$ cat config.mk
export PLATFORM = asap7
export DESIGN_NAME = polyphase_fir_mac
export DESIGN_NICKNAME = d
export VERILOG_FILES = /design/src/rtl/polyphase_fir_mac.sv
export SDC_FILE = /design/constraint.sdc
export NUM_CORES = 1
export LEC_CHECK = 0
export ABC_CLOCK_PERIOD_IN_PS = 740
export BUFFER_PORTS_ARGS = -buffer_cell BUFx2_ASAP7_75t_R
export CAP_MARGIN = 20
export CORE_ASPECT_RATIO = 0.9
export CORE_MARGIN = 1
export CORE_UTILIZATION = 64
export CORNER = BC
export DETAILED_ROUTE_END_ITERATION = 10
export PLACE_DENSITY = 0.86
export RECOVER_POWER = 25
export SLEW_MARGIN = 20
export SYNTH_ARGS = -nofsm -noshare
export SYNTH_HDL_FRONTEND = slang
export SYNTH_SLANG_ARGS = --single-unit
$ cat constraint.sdc
# times in ps, capacitances in fF
create_clock -name sys_clk -period 740 [get_ports sys_clk]
set_clock_uncertainty 5 [all_clocks]
set_input_delay 37 -clock sys_clk [delete_from_list [all_inputs] [get_ports sys_clk]]
set_output_delay 37 -clock sys_clk [all_outputs]
set_load 0.5 [all_outputs]
$ cat src/rtl/polyphase_fir_mac.sv
// Polyphase FIR MAC stage: TAPS multiply-accumulates per output against a phase-indexed
// coefficient ROM, then round/saturate and one output-buffer write that doubles as the upstream advance strobe.
module polyphase_fir_mac #(
   parameter int TAPS  = 21,
   parameter int I     = 3,
   parameter int NOUT  = 576,
   parameter int DW    = 16,
   parameter int ACC_W = 40,
   parameter int SHIFT = 15
) (
   input  logic          sys_clk,
   input  logic          reset,
   input  logic          FirStart,
   input  logic [1:0]    FirInSel,
   input  logic [DW-1:0] InBufDoutb,
   output logic [5:0]    CoefAddr,
   input  logic [DW-1:0] CoefDout,
   output logic [9:0]    OutBufAddra,
   output logic [DW-1:0] OutBufDina,
   output logic          OutBufwea,
   output logic          FirBusy,
   output logic          FirDone
);
   typedef enum logic [2:0] {IDLE, MAC, DRAIN, WRITE, DONE} state_t;
   localparam int STAGES = 1;
   localparam logic signed [ACC_W:0] HALF = (ACC_W+1)'(2**(SHIFT-1));
   localparam logic signed [ACC_W:0] MAXV = (ACC_W+1)'(2**(DW-1)-1);
   localparam logic signed [ACC_W:0] MINV = -MAXV - 1;

   state_t                  state;
   logic [4:0]              tap;
   logic [1:0]              phase, sel_eff, ph_c;
   logic [STAGES:0]         vld_pipe, first_pipe;
   logic signed [2*DW-1:0]  prod;
   logic signed [ACC_W-1:0] acc;
   logic [9:0]              addr;
   logic signed [ACC_W:0]   rsum, rsh;
   logic [DW-1:0]           rsat;

   // Out-of-range phase selects fold to phase 0; on tap 0 the live select is used directly.
   assign sel_eff     = (FirInSel < 2'(I)) ? FirInSel : 2'd0;
   assign ph_c        = (tap == 5'd0) ? sel_eff : phase;
   assign CoefAddr    = (state == MAC) ? 6'(ph_c) * 6'(TAPS) + 6'(tap) : 6'd0;
   assign OutBufAddra = addr;
   assign FirBusy     = (state == MAC) || (state == DRAIN) || (state == WRITE);
   assign FirDone     = (state == DONE);

   always_comb begin
      rsum = (ACC_W+1)'(acc) + HALF;
      rsh  = rsum >>> SHIFT;
      if (rsh > MAXV)      rsat = MAXV[DW-1:0];
      else if (rsh < MINV) rsat = MINV[DW-1:0];
      else                 rsat = rsh[DW-1:0];
   end

   always_ff @(posedge sys_clk) begin
      if (!reset) begin
         state      <= IDLE;
         tap        <= '0;
         phase      <= '0;
         vld_pipe   <= '0;
         first_pipe <= '0;
         prod       <= '0;
         acc        <= '0;
         addr       <= '0;
         OutBufDina <= '0;
         OutBufwea  <= 1'b0;
      end else begin
         // vld_pipe[0]: operands on the read ports; vld_pipe[1]: product registered
         vld_pipe   <= {vld_pipe[STAGES-1:0], state == MAC};
         first_pipe <= {first_pipe[STAGES-1:0], tap == 5'd0};
         if (vld_pipe[0]) prod <= $signed(InBufDoutb) * $signed(CoefDout);
         if (vld_pipe[1]) acc  <= first_pipe[1] ? ACC_W'(prod) : acc + ACC_W'(prod);
         OutBufwea <= 1'b0;
         case (state)
            IDLE: if (FirStart) begin
               state <= MAC;
               addr  <= '0;
               tap   <= '0;
            end
            MAC: begin
               if (tap == 5'd0) phase <= sel_eff;
               if (tap == 5'(TAPS-1)) begin
                  tap   <= '0;
                  state <= DRAIN;
               end else tap <= tap + 5'd1;
            end
            DRAIN: if (tap == 5'd2) begin
               tap        <= '0;
               state      <= WRITE;
               OutBufwea  <= 1'b1;
               OutBufDina <= rsat;
            end else tap <= tap + 5'd1;
            WRITE: if (addr == 10'(NOUT-1)) state <= DONE;
               else begin
                  addr  <= addr + 10'd1;
                  state <= MAC;
               end
            DONE:    state <= IDLE;
            default: state <= IDLE;
         endcase
      end
   end
endmodule
==> results of run 1 <==
## how the worst max path moves through the flow
stage,from,endpoint,slack [ps],cells past startpoint
after floorplan,CoefDout[2],prod[30]$_SDFFE_PN0P_,71,27
after global placement,CoefDout[6],prod[30]$_SDFFE_PN0P_,51,22
after detailed placement,CoefDout[6],prod[30]$_SDFFE_PN0P_,39,22
after CTS,CoefDout[6],prod[30]$_SDFFE_PN0P_,94,22
after global routing,CoefDout[6],prod[30]$_SDFFE_PN0P_,70,22
final,CoefDout[6],prod[30]$_SDFFE_PN0P_,90,22
## power by group through the flow
stage / combinational, W / clock [W] / sequential, W
after floorplan: 0.00394 / 0 / 0.000350
after global placement: 0.00410 / 0 / 0.000392
after detailed placement: 0.00416 / 0 / 0.000394
after CTS: 0.00416 / 0.000415 / 0.000388
after global routing: 0.00433 / 0.000425 / 0.000393
final: 0.00415 / 0.000413 / 0.000389
## cell usage in the layout, fill, tap and decap left out, drive strengths merged, types with 12 or more instances in the layout
| cell type | netlist | final |
|---|---|---|
| OR2 | 61 | 61 |
| OA22 | 13 | 13 |
| AOI21 | 30 | 30 |
| BUF | 154 | 105 |
| NAND2 | 106 | 106 |
| AO32 | 31 | 31 |
| OAI21 | 31 | 31 |
| DFFHQN | 113 | 113 |
| OR3 | 42 | 42 |
| OR4 | 12 | 12 |
| MAJ | 71 | 71 |
| NOR2 | 108 | 108 |
| AOI22 | 20 | 20 |
| AND3 | 83 | 83 |
| XOR2 | 87 | 87 |
| OA21 | 104 | 104 |
| XNOR2 | 100 | 100 |
| OA211 | 55 | 55 |
| INV | 490 | 498 |
| AND2 | 279 | 279 |
| AO21 | 101 | 101 |
| AND4 | 22 | 22 |
| FA | 237 | 237 |
## worst max-delay path, stage by stage
cell and delay [ps]:
BUFx2 32, AND2x2 27, XNOR2x2 22, XNOR2x2 27, FAx1 48, NOR3x1 27
FAx1 56, XOR2x2 34, FAx1 79, FAx1 38, INVx1 16, MAJx2 24
AOI211x1 20, OA21x2 24, OA21x2 18, OR5x1 38, AOI221x1 17, AO211x2 23
AO221x1 17, OA211x2 20, XNOR2x2 25, AOI21x1 8
## state kept, by name, summed over array words and instances, names as in the netlist
signal	cells
acc	40
prod	32
OutBufDina	16
OutBufAddra	10
tap	5
state	3
first_pipe	2
phase	2
vld_pipe	2
OutBufwea	1
## kinds of logic after synthesis
| kind of cell | after synthesis | share of synthesized area [%] |
|---|---|---|
| AO/OA/AOI/OAI | 415 | 17.5 |
| XOR/XNOR | 187 | 11.3 |
| adder cells (fa/ha/maj) | 308 | 21.8 |
| buffers and inverters | 644 | 12.4 |
| flip-flops | 113 | 12.4 |
| AND/OR/NAND/NOR | 731 | 24.6 |
## cell type report
type	count	area share, %
Inverter	490	7.88
Clock buffer	24	2.65
Sequential cell	113	12.1
Multi-Input combinational cell	1641	73.4
Clock inverter	8	0.252
Timing Repair Buffer	81	2.21
Tap cell	142	1.52
## stage by stage
stage                     utilization (%)  hold WS, ps
final                                66.3         25.4
after global routing                 66.3         25.5
after CTS                            66.3         23.7
after detailed placement             64.4         29.3
after global placement               64.4         28.7
after floorplan                         -         27.8
## layer usage
layer | up-vias | track usage (%) | routed length, µm
M1 | 6896 | - | -
M2 | 10400 | 28.3 | 1690
M3 | 1199 | 24.7 | 2480
M4 | 79 | 1.98 | 519
M5 | 4 | 1.75 | 75
M6 | 2 | 0 | 0
M7 | - | 0 | 0
==> results by group, run 1 <==
Routing
  – Residual DRC count: 0
  – WL/cell: 1.91 µm
  – Initial drt markers: 497
  – Vias: 18.6k
  – Drt pass-1 iters: 4
  – Routed WL: 4770 µm
  – Drt via density: 7.44
  – Post-route ant nets: 0

Yosys
  – Synthesis Warnings: 1
  – Syn nets: 2672
  – Yosys top cell area share: 18.2%
  – Ys flop type: DFFHQNx1
  – Synthesized instance count: 2398
  – Ranking of synthesized cells by area: FAx1 18%, DFFHQNx1 12%, AND2x2 9.2%
  – Top-count cell post-synth: INVx1
  – Post-Syn Area per Cell: 0.111 µm²
  – Synthesized cell area: 265 µm²
  – Unique masters post-synth: 41
  – Flops & latches, synth: 113
  – Synth cell count leaders: 490 x INVx1, 279 x AND2x2, 237 x FAx1
  – Post-synth top area cell: FAx1
  – Sequential area share after synthesis: 12.4%
  – Async set or reset register ratio after synthesis: 0%

Global routing
  – Total GRT Usage: 11.7%
  – GRT overflow: 0
  – Vias in the first global route: 17.6k
  – First-pass GRT wire length: 8070 µm
  – Largest net degree at the start of global routing: 59

Power and ir drop
  – Reg power frac: 7.9%
  – Max VDD drop: 12.8 mV
  – Clock network fraction of total power: 8.3%
  – Leak pwr: 206 nW
  – Sw power: 0.00217 W
  – Switching Fraction: 43.9%
  – PD cells: 18200 nW/µm²
  – Comb pwr share: 83.8%
  – Total power: 0.00495 W
  – P_int: 0.00278 W

Min path
  – Worst Hold Class: in2reg
  – Worst hold start: FirInSel[0]
  – Hold path endpoint: phase[1]$_SDFFE_PN0P_
  – WHS Path Cells: 5

Timing
  – # setup viols final: 0
  – Fmax: 1540 MHz
  – Setup TNS: 0 ps
  – Fin worst setup slack: 89.7 ps
  – Final Hold Violating Endpoints: 0
  – Slew Limit Headroom: 38.0%
  – RSZ-0062 raised after global routing: false
  – Final critical-path required period: 650 ps
  – Worst slew pin tran: 198 ps
  – Max-slew violations: 0
  – Tcrit/Tclk final: 87.9%

Placement
  – Post-placement cell area: 264 µm²
  – Placed cells: 2467
  – Port Buffers: 71
  – DP Wirelength: 3810 µm
  – GP Congestion: 0.577
  – Post-place setup slack: 38.8 ps

Critical path
  – CP Class: in2reg
  – R2R Path Start: acc[0]$_SDFFE_PN0P_
  – Reg2Reg Depth: 16
  – Worst EP required: 776 ps
  – Worst setup SP type: input port
  – Reg2reg end: acc[33]$_SDFFE_PN0P_
  – R2R setup slack: 323 ps
  – Worst EP arrival: 686 ps
  – Largest fanout on the critical path: 21
  – Critical path endpoint category: flop

Layout
  – N_diodes: 0
  – Non-Filler Instances: 2499
  – Final instance area: 272 µm²
  – Final net count: 2618
  – Synth-to-layout area growth: 2.50%
  – Footprint of the multi-input gates: 199 µm²
  – Ratio of cells with drive above 1 in the final layout: 37.8%
  – Register Area: 33.0 µm²
  – Fill cell count: 1950

Die
  – Number of top-level pins: 72
  – Rows: 71
  – Core box area: 410 µm²
  – Total die area: 500 µm²
  – Die W: 23.5 µm
  – Initial Utilization: 64.7%
  – Height of the die: 21.3 µm

Clocking
  – Root buf cell: BUFx8
  – Clock Pin Slew Worst Setup and Hold Paths: 9 ps
  – Bufs on Longest Clock Path: 2
  – Clk sinks: 113
  – Postcts setup bufs: 0
  – TritonCTS Buffers: 17
  – CTS tree: built
  – H-tree levels: 4
  – Clock Latency Late Sink: 60 ps
  – CTS resizes: 0
  – CTS hold repair buffers: 0

Run status
  – Status: completed

Job
  – Max Cap Violations: 0
Power figures use the tool's default switching activity.
==> inputs of run 2 (changes only) <==
- PLACE_DENSITY: 0.86 -> 0.84
==> run 2 against run 1 <==
  * Non-clock buffer count stayed put
  * Global-route usage hardly changed
  * Critical path depth stayed put
  * Sequential share of layout area hardly changed
  * Clock-buffer cell count is 2 lower
  * Combinational power hardly changed
  * Utilization is 0.11 points higher
  * Sequential cell count stayed put
  * Sequential power hardly changed
  * Register-to-register slack better by 5 ps
  * Routed wire length is 0.75% lower
  * Critical endpoint unchanged
  * Largest cell class unchanged
==> results by group, run 2 (synthesized netlist as in run 1, its figures left out) <==
Run status
  – Status: completed

Timing
  – # setup viols final: 0
  – Slew Limit Headroom: 34.4%
  – Setup TNS: 0 ps
  – Fmax: 1550 MHz
  – Tcrit/Tclk final: 87.1%
  – Final Hold Violating Endpoints: 0
  – Final critical-path required period: 644 ps
  – Max-slew violations: 0
  – RSZ-0062 raised after global routing: false
  – Worst slew pin tran: 210 ps

Clocking
  – CTS resizes: 0
  – Clock Pin Slew Worst Setup and Hold Paths: 10 ps
  – H-tree levels: 4
  – TritonCTS Buffers: 17
  – Clk sinks: 113
  – Clock Latency Late Sink: 61 ps
  – CTS hold repair buffers: 0
  – Postcts setup bufs: 0
  – Root buf cell: BUFx8
  – CTS tree: built
  – Bufs on Longest Clock Path: 2

Power and ir drop
  – Reg power frac: 7.9%
  – Clock network fraction of total power: 8.6%
  – P_int: 0.00279 W
  – Leak pwr: 207 nW
  – Comb pwr share: 83.6%
  – Switching Fraction: 43.8%
  – Sw power: 0.00217 W
  – PD cells: 18200 nW/µm²
  – Max VDD drop: 11.1 mV
  – Total power: 0.00496 W

Placement
  – GP Congestion: 0.561
  – Port Buffers: 71
  – Placed cells: 2467
  – DP Wirelength: 3780 µm

Critical path
  – Worst EP required: 776 ps
  – Largest fanout on the critical path: 21
  – CP Class: in2reg
  – Worst EP arrival: 680 ps
  – Critical path endpoint category: flop
  – Worst setup SP type: input port

Die
  – Number of top-level pins: 72
  – Height of the die: 21.3 µm
  – Die W: 23.5 µm
  – Rows: 71
  – Total die area: 500 µm²
  – Core box area: 410 µm²
  – Initial Utilization: 64.7%

Min path
  – Worst Hold Class: in2reg

Layout
  – Non-Filler Instances: 2499
  – Commonest non-fill, non-tap cell in the layout: INVx1
  – N_diodes: 0
  – Final Util: 66.4%
  – Largest registers: acc x40, prod x32, OutBufDina x16
  – Max FFs per register: 40
  – Synth-to-layout area growth: 2.68%
  – Top reg by flops: acc
  – Most frequent cells in the layout: 490 x INVx1, 279 x AND2x2, 237 x FAx1
  – Ratio of cells with drive above 1 in the final layout: 37.8%
  – Final net count: 2618

Global routing
  – GRT overflow: 0
  – Vias in the first global route: 17.5k
  – Total GRT Usage: 11.7%
  – First-pass GRT wire length: 8040 µm
  – Largest net degree at the start of global routing: 64

Routing
  – M2 WL: 1720 µm
  – Vias: 18.5k
  – Max Used Layer: M7
  – Drt pass-1 iters: 4
  – Drt via density: 7.40
  – M3 WL: 2410 µm
  – WL/cell: 1.89 µm
  – Residual DRC count: 0
  – Routed WL: 4730 µm
  – Initial drt markers: 570
  – Post-route ant nets: 0
  – M4 wire length: 518 µm

Job
  – Max Cap Violations: 0
run 2: power groups by stage:
stage               sequential, W  combinational [W]  clock [W]
finish                   0.000390            0.00414   0.000425
global route             0.000393            0.00432   0.000436
CTS                      0.000388            0.00415   0.000428
detailed placement       0.000395            0.00414          0
global placement         0.000393            0.00409          0
floorplan                0.000350            0.00394          0
run 2: final cells by class:
cell class              count  area (µm²)
clock buffers              22        7.17
clock inverters            10        1.17
fillers                  2026         138
inverters                 490        21.4
multi-input cells        1641         199
flip-flops and latches    113        33.0
well taps                 142        4.14
repair buffers             81        6.04
run 2: path summary, 6_finish.rpt:
path	depth (start not counted)	to	from	slack, ps
max	22	prod[30]$_SDFFE_PN0P_	CoefDout[6]	96
min	5	phase[1]$_SDFFE_PN0P_	FirInSel[0]	24
max reg2reg	16	acc[33]$_SDFFE_PN0P_	acc[0]$_SDFFE_PN0P_	328
min reg2reg	1	first_pipe[1]$_SDFF_PN0_	first_pipe[0]$_SDFF_PN0_	29
run 2: layer usage:
layer,vias to the layer above,track usage [%]
M1,6900,-
M2,10400,28.6
M3,1144,24.1
M4,85,2.15
M5,2,1.82
M6,2,0
M7,-,0
run 2: critical path, cell delays in order:
cell,delay [ps]
BUFx2,33
AND2x2,27
XNOR2x2,22
XNOR2x2,27
FAx1,46
NOR3x1,26
FAx1,55
XOR2x2,34
FAx1,78
FAx1,37
INVx1,16
MAJx2,24
AOI211x1,20
OA21x2,24
OA21x2,17
OR5x1,38
AOI221x1,17
AO211x2,23
AO221x1,18
OA211x2,20
XNOR2x2,25
AOI21x1,8
run 2: stage by stage:
stage	worst slack [ps]	hold WS (ps)	instance area (µm²)
after floorplan	71.0	27.8	265
after CTS	102	20.9	272
final	95.5	23.7	272
after detailed placement	44.2	28.5	264
after global placement	54.1	28.9	264
after global routing	73.4	23.2	272
